==> src/rtl/dmem_arbiter.sv <==
// Two-port data-memory arbiter: port 0 (pipeline memory stage) and port 1 (debug/DMA) share one memory.
// Build option: define DMEM_ARB_FIXED_PRIO_EN for fixed port-0 priority; round-robin otherwise.

package dmem_arbiter_pkg;
  typedef enum logic {
    MEM_READ_EN  = 1'b0,
    MEM_WRITE_EN = 1'b1
  } mem_en_t;

  typedef struct packed {
    logic        mem_enable;
    mem_en_t     mem_en;
    logic [31:0] address;
    logic [31:0] data_in;
  } data_memory_interface_t;
endpackage

module dmem_arbiter
  import dmem_arbiter_pkg::*;
#(
  parameter int unsigned WAIT_CYCLES = 1
) (
  input  logic                   clk,
  input  logic                   rst_n,
  input  logic                   req0,
  input  logic                   req1,
  input  logic                   we0,
  input  logic                   we1,
  input  logic [31:0]            addr0,
  input  logic [31:0]            addr1,
  input  logic [31:0]            wdata0,
  input  logic [31:0]            wdata1,
  output logic                   done0,
  output logic                   done1,
  output logic [31:0]            rdata,
  output logic                   stall0,
  output data_memory_interface_t mem_sig,
  input  logic [31:0]            mem_data_out
);

  localparam int         DATA_W    = 32;
  localparam logic [1:0] ST_IDLE   = 2'd0;
  localparam logic [1:0] ST_ISSUE  = 2'd1;
  localparam logic [1:0] ST_WAIT   = 2'd2;
  localparam logic [1:0] ST_DONE   = 2'd3;
  localparam bit         HAS_WAIT  = (WAIT_CYCLES != 0);
  localparam logic [3:0] WAIT_LAST = HAS_WAIT ? 4'(WAIT_CYCLES - 1) : 4'd0;

  function automatic logic [3:0] sat_inc4(input logic [3:0] v);
    return (v == 4'hF) ? v : v + 4'd1;
  endfunction

  logic [1:0]        state;
  logic [1:0]        state_nxt;
  logic [3:0]        wait_cnt;
  logic              grant;
  logic              grant_port;
  logic              owner_p0;
  logic              we_p0;
  logic [DATA_W-1:0] addr_p0;
  logic [DATA_W-1:0] wdata_p0;
  logic              issue;
  logic              done_st;

  assign grant = (state == ST_IDLE) && (req0 || req1);

`ifdef DMEM_ARB_FIXED_PRIO_EN
  always_comb begin
    grant_port = ~req0;
  end
`else
  logic last_owner;

  // On contention the port that did not own the previous access wins.
  always_comb begin
    if (req0 && req1) grant_port = ~last_owner;
    else              grant_port = ~req0;
  end

  always_ff @(posedge clk or negedge rst_n) begin
    if (!rst_n)     last_owner <= 1'b1;
    else if (grant) last_owner <= grant_port;
  end
`endif

  always_comb begin
    state_nxt = state;
    case (state)
      ST_IDLE:  if (req0 || req1) state_nxt = ST_ISSUE;
      ST_ISSUE: state_nxt = HAS_WAIT ? ST_WAIT : ST_DONE;
      ST_WAIT:  if (wait_cnt == WAIT_LAST) state_nxt = ST_DONE;
      ST_DONE:  state_nxt = ST_IDLE;
      default:  state_nxt = ST_IDLE;
    endcase
  end

  always_ff @(posedge clk or negedge rst_n) begin
    if (!rst_n) state <= ST_IDLE;
    else        state <= state_nxt;
  end

  // Counter is cleared while leaving ISSUE so WAIT always starts from zero.
  always_ff @(posedge clk or negedge rst_n) begin
    if (!rst_n)                 wait_cnt <= 4'd0;
    else if (state == ST_ISSUE) wait_cnt <= 4'd0;
    else if (state == ST_WAIT)  wait_cnt <= sat_inc4(wait_cnt);
  end

  // Request capture stage: the winner's fields are frozen for the whole access.
  always_ff @(posedge clk or negedge rst_n) begin
    if (!rst_n) begin
      owner_p0 <= 1'b0;
      we_p0    <= 1'b0;
      addr_p0  <= '0;
      wdata_p0 <= '0;
    end else if (grant) begin
      owner_p0 <= grant_port;
      we_p0    <= grant_port ? we1    : we0;
      addr_p0  <= grant_port ? addr1  : addr0;
      wdata_p0 <= grant_port ? wdata1 : wdata0;
    end
  end

  // Memory-side and requester-side outputs decode directly from state.
  assign issue   = (state == ST_ISSUE);
  assign done_st = (state == ST_DONE);

  always_comb begin
    mem_sig.mem_enable = issue;
    mem_sig.mem_en     = (issue && we_p0) ? MEM_WRITE_EN : MEM_READ_EN;
    mem_sig.address    = addr_p0;
    mem_sig.data_in    = (issue && we_p0) ? wdata_p0 : '0;
  end

  assign done0  = done_st & ~owner_p0;
  assign done1  = done_st &  owner_p0;
  assign rdata  = (done_st && !we_p0) ? mem_data_out : '0;
  assign stall0 = req0 & ~done0;

  a_done_excl : assert property (@(posedge clk) disable iff (!rst_n) !(done0 && done1));
  a_issue_one : assert property (@(posedge clk) disable iff (!rst_n) issue |=> !issue);
  a_wait_bnd  : assert property (@(posedge clk) disable iff (!rst_n)
                                 (state == ST_WAIT) |-> (wait_cnt <= WAIT_LAST));

endmodule

==> config.mk <==
export PLATFORM = asap7
export DESIGN_NAME = dmem_arbiter
export DESIGN_NICKNAME = d
export VERILOG_FILES = /design/src/rtl/dmem_arbiter.sv
export SDC_FILE = /design/constraint.sdc
export NUM_CORES = 1
export LEC_CHECK = 0
export ABC_AREA = 1
export BUFFER_PORTS_ARGS = -buffer_cell BUFx2_ASAP7_75t_R
export CAP_MARGIN = 20
export CORE_ASPECT_RATIO = 1.75
export CORE_UTILIZATION = 52
export CORNER = WC
export CTS_CLUSTER_SIZE = 28
export DETAILED_ROUTE_END_ITERATION = 16
export HOLD_SLACK_MARGIN = 5.0
export PLACE_DENSITY = 0.93
export SLEW_MARGIN = 20
export SYNTH_ARGS = -nofsm -noshare
export SYNTH_HDL_FRONTEND = slang
export SYNTH_SLANG_ARGS = --single-unit
==> constraint.sdc <==
# times in ps, capacitances in fF
create_clock -name clk -period 830 [get_ports clk]
set_clock_uncertainty 10 [all_clocks]
set_input_delay 41.5 -clock clk [delete_from_list [all_inputs] [get_ports clk]]
set_output_delay 41.5 -clock clk [all_outputs]
set_load 0.5 [all_outputs]
==> results of run 1 <==
## how the worst max path moves through the flow
stage          slack [ps]                       to  depth (start not counted)                  from
3_5_place_dp          330  wdata_p0[9]$_DFFE_PN0P_                          7  state[1]$_DFFE_PN0P_
6_report              207               mem_sig[1]                          6  state[0]$_DFFE_PN0P_
3_3_place_gp          258  addr_p0[19]$_DFFE_PN0P_                          6  state[1]$_DFFE_PN0P_
4_1_cts               228              mem_sig[17]                          6  state[0]$_DFFE_PN0P_
5_1_grt               190               mem_sig[1]                          6  state[0]$_DFFE_PN0P_
2_1_floorplan         449  addr_p0[10]$_DFFE_PN0P_                          7  state[1]$_DFFE_PN0P_
## routing by layer
layer  global-route usage  part of all wire
M6                      0                 0
M2                  0.279              0.26
M5                 0.0713             0.078
M3                  0.325              0.54
M4                 0.0491              0.12
M7                      0                 0
## metrics by stage
stage / util / hold slack (ps) / std cells / setup slack [ps]
after floorplan: - / -11.3 / 615 / 449
after global placement: 0.710 / 68.8 / 965 / 258
after detailed placement: 0.715 / 69.6 / 967 / 330
after CTS: 0.838 / -25.9 / 1180 / 228
after global routing: 0.886 / 20.4 / 1252 / 190
final: 0.886 / 22.8 / 1252 / 207
## cells in the final DEF, fill, tap and decap left out
master,count
AND2x2,66
AND3x1,1
AND4x1,1
AO21x1,1
AOI21x1,1
BUFx10,2
BUFx16f,6
BUFx2,537
BUFx3,3
BUFx4,9
BUFx5,1
BUFx6f,1
BUFx8,1
DFFASRHQNx1,73
INVx1,71
INVx2,1
INVx3,1
INVx4,2
NAND2x1,71
NAND2x2,1
NAND3x1,2
NOR2x1,75
NOR2x2,1
OAI21x1,137
OR3x1,1
TIEHIx1,73
XOR2x2,1
## state kept, by name (all words and copies together) (netlist names)
name,cells
owner_p0,1
last_owner,1
state,2
wdata_p0,32
wait_cnt,4
we_p0,1
addr_p0,32
## power by group
part / leakage (nW) / switching [mW] / total, mW / internal (mW)
sequential: 171 / 0.0190 / 0.161 / 0.142
combinational: 1100 / 0.195 / 0.366 / 0.170
clock: 30.5 / 0.0278 / 0.0572 / 0.0294
total: 1300 / 0.242 / 0.585 / 0.342
## logic make-up after synthesis
kind of cell    share of synthesized area
simple gates                        0.278
flops                               0.396
compound gates                      0.232
buf+inv                            0.0912
xor+xnor                          0.00230
other cells                      0.000626
## tightest hold or removal path, cell delays in order
cell and delay [ps]:
BUFx2 23, BUFx2 27, OAI21x1 18, OAI21x1 14, BUFx2 27
## what timing repair did
| item | 4_1_cts | 5_1_grt |
|---|---|---|
| setup buffers | 0 | 0 |
| endpoints found under the hold margin | 107 | 65 |
| hold buffers | 197 | 68 |
## final cells by class
cell class,count,share of cell area
multi-input combinational,359,0.307
clock inverter,1,0.000626
tap,112,0.0281
timing repair buffer,545,0.355
inverter,74,0.0287
sequential,73,0.238
tie,73,0.0274
clock buffer,15,0.0148
==> run summary, run 1 <==
vias in the first global route - 7112
CTS sink count - 73
final antenna-violating net count - 0
Overall Power - 0.585 mW
Setup violations, final - 0
delay-heaviest family, CP - simple AND/OR/NAND/NOR gates
# IOs - 267
worst rel slew slack - 0.347
Peak Freq - 1.60 GHz
Warnings, synthesis - 1
Worst R2R End - wdata_p0[25]$_DFFE_PN0P_
diode count - 0
Via density - 6.07
final net count - 1301
PwrDens - 5020 nW/um^2
critical path class - flip-flop to output port
RSZ-0062 raised after global routing - no
CP endpoint kind - output port
largest area contributor in the netlist - DFFASRHQNx1
R2R Path Start - state[1]$_DFFE_PN0P_
CP Buf/Inv Count - 3
Final HPWL DP - 1.42 mm
Rows - 56
Worst path most repeated cell - BUFx2
max-slew violations - 0
filler cell count - 432
cts bufs inserted - 9
outcome - finished, final reports clean
Min-Delay Endpoint - addr_p0[3]$_DFFE_PN0P_
M4 Wirelength - 319 um
first-pass GRT wire length - 3.49 mm
wl on M2 - 673 um
Avg Inst Size Synth - 0.129 sq um
worst hold path depth - 5
final WL - 2.62 mm
drt pass-1 iters - 4
Die Ht - 17.3 um
VDD IR max - 0.00198 V
Overall Global Routing Usage - 0.148
CP max stage delay - 117 ps
DR vias - 7597
final setup TNS - 0 ps
count of final hold-check violations - 0
Port Buffers - 266
worst-margin pin slew - 209 ps
gr ovfl total - 0
Skew-Pair Late Insertion Delay - 91 ps
core area - 131 sq um
Worst Path Arrival - 572 ps
CTS Buffer Depth - 2
Crit path required time - 779 ps
post-synth top area share - 0.396
clock-pin slew on the worst setup and hold paths - 35 ps
Synth top cells by count - 137 x OAI21x1, 75 x NOR2x1, 73 x DFFASRHQNx1
DRT iter0 DRCs - 131
min cycle time layout - 623 ps
root cell of the clock tree - BUFx4
Residual DRC - 0
synthesized area - 69.9 sq um
Pleak - 1300 nW
R2R setup slack - 281 ps
initial core utilization - 0.531
Yosys cell types - 21
share of cells above drive strength 1 - 0.555
largest net degree at the start of global routing - 66
crit path launch type - flip-flop
Area after DPL - 94.0 sq um
synthesis-stage register bit count - 73
crit-path max FO - 19
Area contributors post-synth - DFFASRHQNx1 40%, OAI21x1 23%, NOR2x1 9.4%
count leader, synth - OAI21x1
fin area - 116 sq um
placer congestion estimate - 0.557
htree depth - 3
MaxCap Viol Count - 0
Cell Chain, Critical Path - INVx2 -> NAND2x2 -> NOR2x1 -> BUFx2 -> AND2x2 -> BUFx2
synthesis-to-layout area growth - 66.6%
multi-input logic area - 35.8 sq um
M3 routed WL - 1.43 mm
register area - 27.7 sq um
Die ar. - 187 sq um
Synth Instances - 543
Slowest-stage cell, CP - DFFASRHQNx1
Die W - 10.8 um
hold_sp - addr1[3]
TritonCTS clock tree - done
Primary FF master, synth - DFFASRHQNx1
worst min-delay path class - input pin to flip-flop
Synth async-reset ratio - 1.00
Routed WL per cell - 2.10 um
r2r worst-path depth - 8
Final Cycle Share - 0.751
sequential area share after synthesis - 0.396
Power figures use the tool's default switching activity.
==> run 2: changes to the inputs <==
ABC_AREA = 0   (was 1)
CORE_UTILIZATION = 49   (was 52)
PLACE_DENSITY = 0.88   (was 0.93)
clock period = 590 ps   (was 830 ps; I/O delays follow)
==> run 2 against run 1 <==
  * Combinational power grew 27%
  * Core utilization decreased by 11 points
  * Wire length fell by 9.5%
  * Final cell count down 4.9%
  * Die area is 10% higher
  * Cell area down 1.5%
  * Area after synthesis increased by 5.7%
  * Setup slack worse by 190 ps
  * Flip-flop and latch count did not move
  * Largest cell class is now multi-input combinational cells
==> run summary, run 2 <==
TritonCTS clock tree - done
RSZ-0062 raised after global routing - no
largest net degree at the start of global routing - 67 (+1.5%)
DRT iter0 DRCs - 204 (+56%)
root cell of the clock tree - BUFx4
share of cells above drive strength 1 - 0.594 (+0.0384)
CP max stage delay - 127 ps (+10 ps)
Avg Inst Size Synth - 0.139 sq um (+8.3%)
clock-pin slew on the worst setup and hold paths - 38 ps (+3 ps)
sequential area share after synthesis - 0.375 (-0.0213)
CTS Buffer Depth - 2 (unchanged)
highest metal used - M6
count leader, synth - DFFASRHQNx1
Skew-Pair Late Insertion Delay - 93 ps (about the same)
min cycle time layout - 573 ps
worst-margin pin slew - 241 ps (+32.1 ps)
Primary FF master, synth - DFFASRHQNx1
largest area contributor in the netlist - DFFASRHQNx1
synthesis-to-layout area growth - 55.3%
initial core utilization - 0.502 (-0.0296)
Pleak - 1200 nW (-7.6%)
CTS sink count - 73 (unchanged)
Area contributors post-synth - DFFASRHQNx1 37%, OAI21x1 10%, OA21x2 9.1%
first-pass GRT wire length - 3.43 mm (-1.7%)
Synth top cells by count - 73 x DFFASRHQNx1, 66 x NAND2x1, 66 x OA21x2, 66 x OAI21x1, 39 x INVx1
Crit path required time - 551 ps (-228 ps)
critical path class - flip-flop to output port
htree depth - 3 (unchanged)
Final Cycle Share - 0.971
PwrDens - 6930 nW/um^2 (+38%)
Cell Chain, Critical Path - INVx1 -> OR3x1 -> BUFx5 -> NOR2x1 -> BUFx2
Rows - 59 (+5.4%)
drt pass-1 iters - 5 (+1)
M4 Wirelength - 331 um (+3.8%)
final setup TNS - 0 ps (unchanged)
Largest regs - addr_p0 x32, wdata_p0 x32, wait_cnt x4
crit-path max FO - 28 (+9)
Yosys cell types - 28 (+33%)
Synth async-reset ratio - 1.00 (unchanged)
worst min-delay path class - input pin to flip-flop
Die ar. - 206 sq um (+10%)
Final HPWL DP - 1.48 mm (+3.9%)
Via density - 6.34 (+4.4%)
synthesis-stage register bit count - 73 (unchanged)
crit path launch type - flip-flop
worst rel slew slack - 0.247 (-0.100)
Residual DRC - 0 (unchanged)
CP endpoint kind - output port
final antenna-violating net count - 0 (unchanged)
Peak Freq - 1.75 GHz
Setup violations, final - 0 (unchanged)
Routed WL per cell - 1.99 um (-4.8%)
Overall Global Routing Usage - 0.131 (-0.0175)
placer congestion estimate - 0.553 (-0.68%)
diode count - 0 (unchanged)
Slowest-stage cell, CP - DFFASRHQNx1
cts bufs inserted - 9 (unchanged)
leading cell type in the layout, fill and taps excluded - BUFx2
max-slew violations - 0 (unchanged)
MaxCap Viol Count - 0 (unchanged)
wl on M2 - 648 um (-3.7%)
Worst Path Arrival - 533 ps (-38 ps)
Synth Instances - 530 (-2.4%)
count of final hold-check violations - 0 (unchanged)
synthesized area - 73.8 sq um (+5.7%)
Die W - 11.3 um (+4.8%)
post-synth top area share - 0.375 (-0.0213)
gr ovfl total - 0 (unchanged)
DR vias - 7548 (-0.64%)
M3 routed WL - 1.24 mm (-13%)
VDD IR max - 0.00271 V (+37%)
core area - 147 sq um (+12%)
outcome - finished, final reports clean
# IOs - 267 (unchanged)
vias in the first global route - 7189 (+1.1%)
final WL - 2.38 mm (-9.5%)
Warnings, synthesis - 1 (unchanged)
final net count - 1234 (-5.1%)
Final Util - 0.780 (-0.106)
Port Buffers - 266 (unchanged)
Die Ht - 18.2 um (+5.2%)
commonest cells after routing, fill and taps aside - 500 x BUFx2, 73 x DFFASRHQNx1, 73 x TIEHIx1
[run 2: layer usage]
layer | track usage | up-vias
M2 | 0.243 | 3909
M3 | 0.291 | 670
M7 | 0 | -
M1 | - | 2821
M5 | 0.0534 | 2
M4 | 0.0500 | 146
M6 | 0 | 0
[run 2: cell type report]
| type | instances | area [sq um] |
|---|---|---|
| clock inverter | 5 | 0.452 |
| fill | 624 | 32.4 |
| tap | 118 | 3.44 |
| multi-input combinational | 358 | 38.5 |
| tie | 73 | 3.19 |
| clock buffer | 11 | 1.30 |
| sequential | 73 | 27.7 |
| inverter | 40 | 1.81 |
| timing repair buffer | 513 | 38.3 |
[run 2: per-stage QoR]
stage | hold WS [ps] | power [mW] | cells | instance area [sq um] | setup WS [ps]
floorplan | -23.3 | 0.543 | 602 | 77.0 | 240
global placement | 49.0 | 0.609 | 942 | 95.4 | 134
detailed placement | 50.6 | 0.614 | 942 | 95.4 | 122
CTS | -19.9 | 0.767 | 1151 | 111 | 14.6
global route | 5.27 | 0.821 | 1191 | 115 | 2.97
finish | 6.74 | 0.795 | 1191 | 115 | 17.1
[run 2: cell families after synthesis]
group                    Yosys count  share of synthesized area
AO/OA/AOI/OAI                    204                      0.336
XOR/XNOR                           1                    0.00217
adder cells (fa/ha/maj)            1                    0.00178
buffers and inverters             98                      0.103
flip-flops                        73                      0.375
other                              1                   0.000592
AND/OR/NAND/NOR                  152                      0.181
[run 2: timing repair]
item | 4_1_cts | 5_1_grt
setup buffers | 0 | 2
endpoints found under the hold margin | 99 | 23
gates resized for setup | 0 | 0
hold buffers | 193 | 36
endpoints found under the setup margin | 0 | 25
[run 2: worst max-delay path, delay by kind of cell (launching register included)]
kind | cells | cell delay (ps)
buffers and inverters | 3 | 182
DFF | 1 | 127
and+or+nand+nor | 2 | 114
[run 2: where the power goes]
group	internal [mW]	switching, mW	total (mW)
Combinational	0.248	0.214	0.463
Clock	0.0351	0.0446	0.0797
Sequential	0.208	0.0436	0.252
Total	0.492	0.302	0.795
[run 2: path summary, 6_finish.rpt]
| check | depth (start not counted) | slack, ps | endpoint | startpoint |
|---|---|---|---|---|
| max reg2reg | 6 | 97 | wdata_p0[31]$_DFFE_PN0P_ | state[1]$_DFFE_PN0P_ |
| min | 5 | 7 | wdata_p0[28]$_DFFE_PN0P_ | wdata0[28] |
| min reg2reg | 1 | 84 | last_owner$_DFFE_PN1P_ | last_owner$_DFFE_PN1P_ |
| min in group asynchronous | 4 | 13 | wdata_p0[2]$_DFFE_PN0P_ | rst_n |
| max | 5 | 17 | mem_sig[1] | state[1]$_DFFE_PN0P_ |
| max in group asynchronous | 4 | 410 | last_owner$_DFFE_PN1P_ | rst_n |
==> run 3: changes to the inputs <==
ABC_AREA = 1   (was 0)
==> run 3 against run 2 <==
  * The run now ends with slew limit unresolved
  * Register-to-register slack worse by 53 ps
  * Core utilization up 5.2 points
  * Count of clock-buffer cells in the layout up 1
  * Final cell count up 7.2%
  * Sequential power down 11%
==> run summary, run 3 (synthesized netlist as in run 1, its figures left out) <==
outcome - finished, violations left
violations in the final reports - slew limit
Residual DRC - 0 (unchanged)
RSZ-0062 raised after global routing - no
Crit path required time - 645 ps (+94 ps)
clock share of power - 0.091 (-0.009)
Final Util - 0.831 (+0.0517)
Setup violations, final - 0 (unchanged)
Rows - 58 (-1.7%)
sequential power share - 0.281 (-0.036)
cts bufs inserted - 9 (unchanged)
M4 global-route usage - 0.0417 (-0.00832)
Die ar. - 196 sq um (-4.6%)
Routed WL per cell - 1.82 um (-8.5%)
Overall Power - 0.801 mW (+0.68%)
commonest cells after routing, fill and taps aside - 559 x BUFx2, 137 x OAI21x1, 74 x NOR2x1
leading cell type in the layout, fill and taps excluded - BUFx2
# Post-CTS Setup Buffers - 0 (unchanged)
drt pass-1 iters - 4 (-1)
final setup TNS - 0 ps (unchanged)
Largest regs - addr_p0 x32, wdata_p0 x32, wait_cnt x4
critical path class - flip-flop to flip-flop
count of final hold-check violations - 0 (unchanged)
switching part of the total - 0.413 (+0.0324)
# IOs - 267 (unchanged)
htree depth - 3 (unchanged)
Die Ht - 17.8 um (-2.4%)
core area - 140 sq um (-4.6%)
max-slew violations - 27 (+27)
synthesis-to-layout area growth - 67.0%
first-pass GRT wire length - 3.32 mm (-3.2%)
Internal - 0.469 mW (-4.6%)
Net Switching - 0.330 mW (+9.3%)
vias in the first global route - 7026 (-2.3%)
M2 GRT Util - 0.238 (-0.00498)
r2r worst-path depth - 6 (unchanged)
worst rel slew slack - -0.0191 (-0.266)
worst min-delay path class - input pin to flip-flop
final WL - 2.33 mm (-1.9%)
Comb pwr share - 0.628 (+0.045)
M4 Wirelength - 238 um (-28%)
Peak Freq - 1.83 GHz (+5.0%)
CTS Buffer Depth - 2 (unchanged)
gr ovfl total - 0 (unchanged)
placer congestion estimate - 0.561 (+1.4%)
Die W - 11.0 um (-2.2%)
crit-path max FO - 63 (+130%)
CP endpoint kind - flip-flop
worst hold path depth - 5 (unchanged)
Worst Path Arrival - 601 ps (+67 ps)
TritonCTS clock tree - done
CTS sink count - 73 (unchanged)
grt peak-use layer - M3
root cell of the clock tree - BUFx4
Final HPWL DP - 1.38 mm (-6.7%)
DRT iter0 DRCs - 100 (-51%)
Via density - 5.78 (-8.8%)
Overall Global Routing Usage - 0.131 (+0.000210)
DR vias - 7383 (-2.2%)
worst-margin pin slew - 326 ps (+85.1 ps)
diode count - 0 (unchanged)
Port Buffers - 266 (unchanged)
crit path launch type - flip-flop
Final Cycle Share - 0.925 (-0.0461)
PwrDens - 6860 nW/um^2 (-1.1%)
share of cells above drive strength 1 - 0.564 (-0.0295)
GR Layer Usage M3 - 0.287 (-0.00378)
largest net degree at the start of global routing - 66 (-1.5%)
VDD IR max - 0.00353 V (+30%)
min cycle time layout - 546 ps (-27.2 ps)
wl on M2 - 679 um (+4.8%)
clock-pin slew on the worst setup and hold paths - 38 ps (about the same)
final antenna-violating net count - 0 (unchanged)
final net count - 1322 (+7.1%)
initial core utilization - 0.498 (-0.00422)
Pleak - 1300 nW (+8.2%)
MaxCap Viol Count - 0 (unchanged)
Skew-Pair Late Insertion Delay - 91 ps (-2 ps)
M3 routed WL - 1.23 mm (-0.65%)
[run 3: cell type report]
cell class / count / area, sq um
multi-input combinational: 359 / 35.8
inverter: 74 / 3.34
sequential: 73 / 27.7
tap: 116 / 3.38
timing repair buffer: 566 / 41.7
fill: 565 / 23.7
tie: 73 / 3.19
clock buffer: 12 / 1.24
clock inverter: 4 / 0.335
[run 3: timing repair]
item | 4_1_cts | 5_1_grt
hold endpoints to repair | 93 | 65
gates resized for setup | 0 | 1
hold buffers | 199 | 92
setup endpoints to repair | 0 | 19
[run 3: worst paths after layout]
kind	slack (ps)	to	startpoint
worst max-delay path	44	addr_p0[23]$_DFFE_PN0P_	state[1]$_DFFE_PN0P_
worst min-delay path	9	addr_p0[6]$_DFFE_PN0P_	addr1[6]
worst max register to register	44	addr_p0[23]$_DFFE_PN0P_	state[1]$_DFFE_PN0P_
worst min register to register	81	last_owner$_DFFE_PN1P_	last_owner$_DFFE_PN1P_
max in group asynchronous	435	last_owner$_DFFE_PN1P_	rst_n
min in group asynchronous	15	addr_p0[16]$_DFFE_PN0P_	rst_n
[run 3: layer usage]
metal  up-vias  part of all wire
M7           -                 0
M6           0                 0
M5           0             0.078
M4         179              0.10
M3         581              0.53
M2        3804              0.29
M1        2819                 -
[run 3: through the flow]
step | cell area (sq um) | std cells | hold slack (ps) | setup WS, ps
after detailed placement | 93.8 | 970 | 46.5 | 109
after global routing | 117 | 1277 | 5.33 | 33.1
after floorplan | 73.0 | 615 | -23.3 | 209
after CTS | 110 | 1185 | -44.6 | 21.8
final | 117 | 1277 | 8.91 | 44.2
after global placement | 93.8 | 970 | 46.5 | 117
[run 3: power groups by stage]
stage	combinational (mW)	sequential (mW)	clock (mW)
global placement	0.387	0.225	0
detailed placement	0.391	0.226	0
CTS	0.468	0.223	0.0735
global route	0.525	0.228	0.0764
floorplan	0.299	0.223	0
finish	0.503	0.225	0.0730
[run 3: worst max-delay path, cell delays in order, from the launching register on]
cell	delay, ps
DFFASRHQNx1	125
NAND2x1	33
NOR2x2	54
BUFx6f	90
OAI21x1	62
OAI21x1	30
BUFx2	36
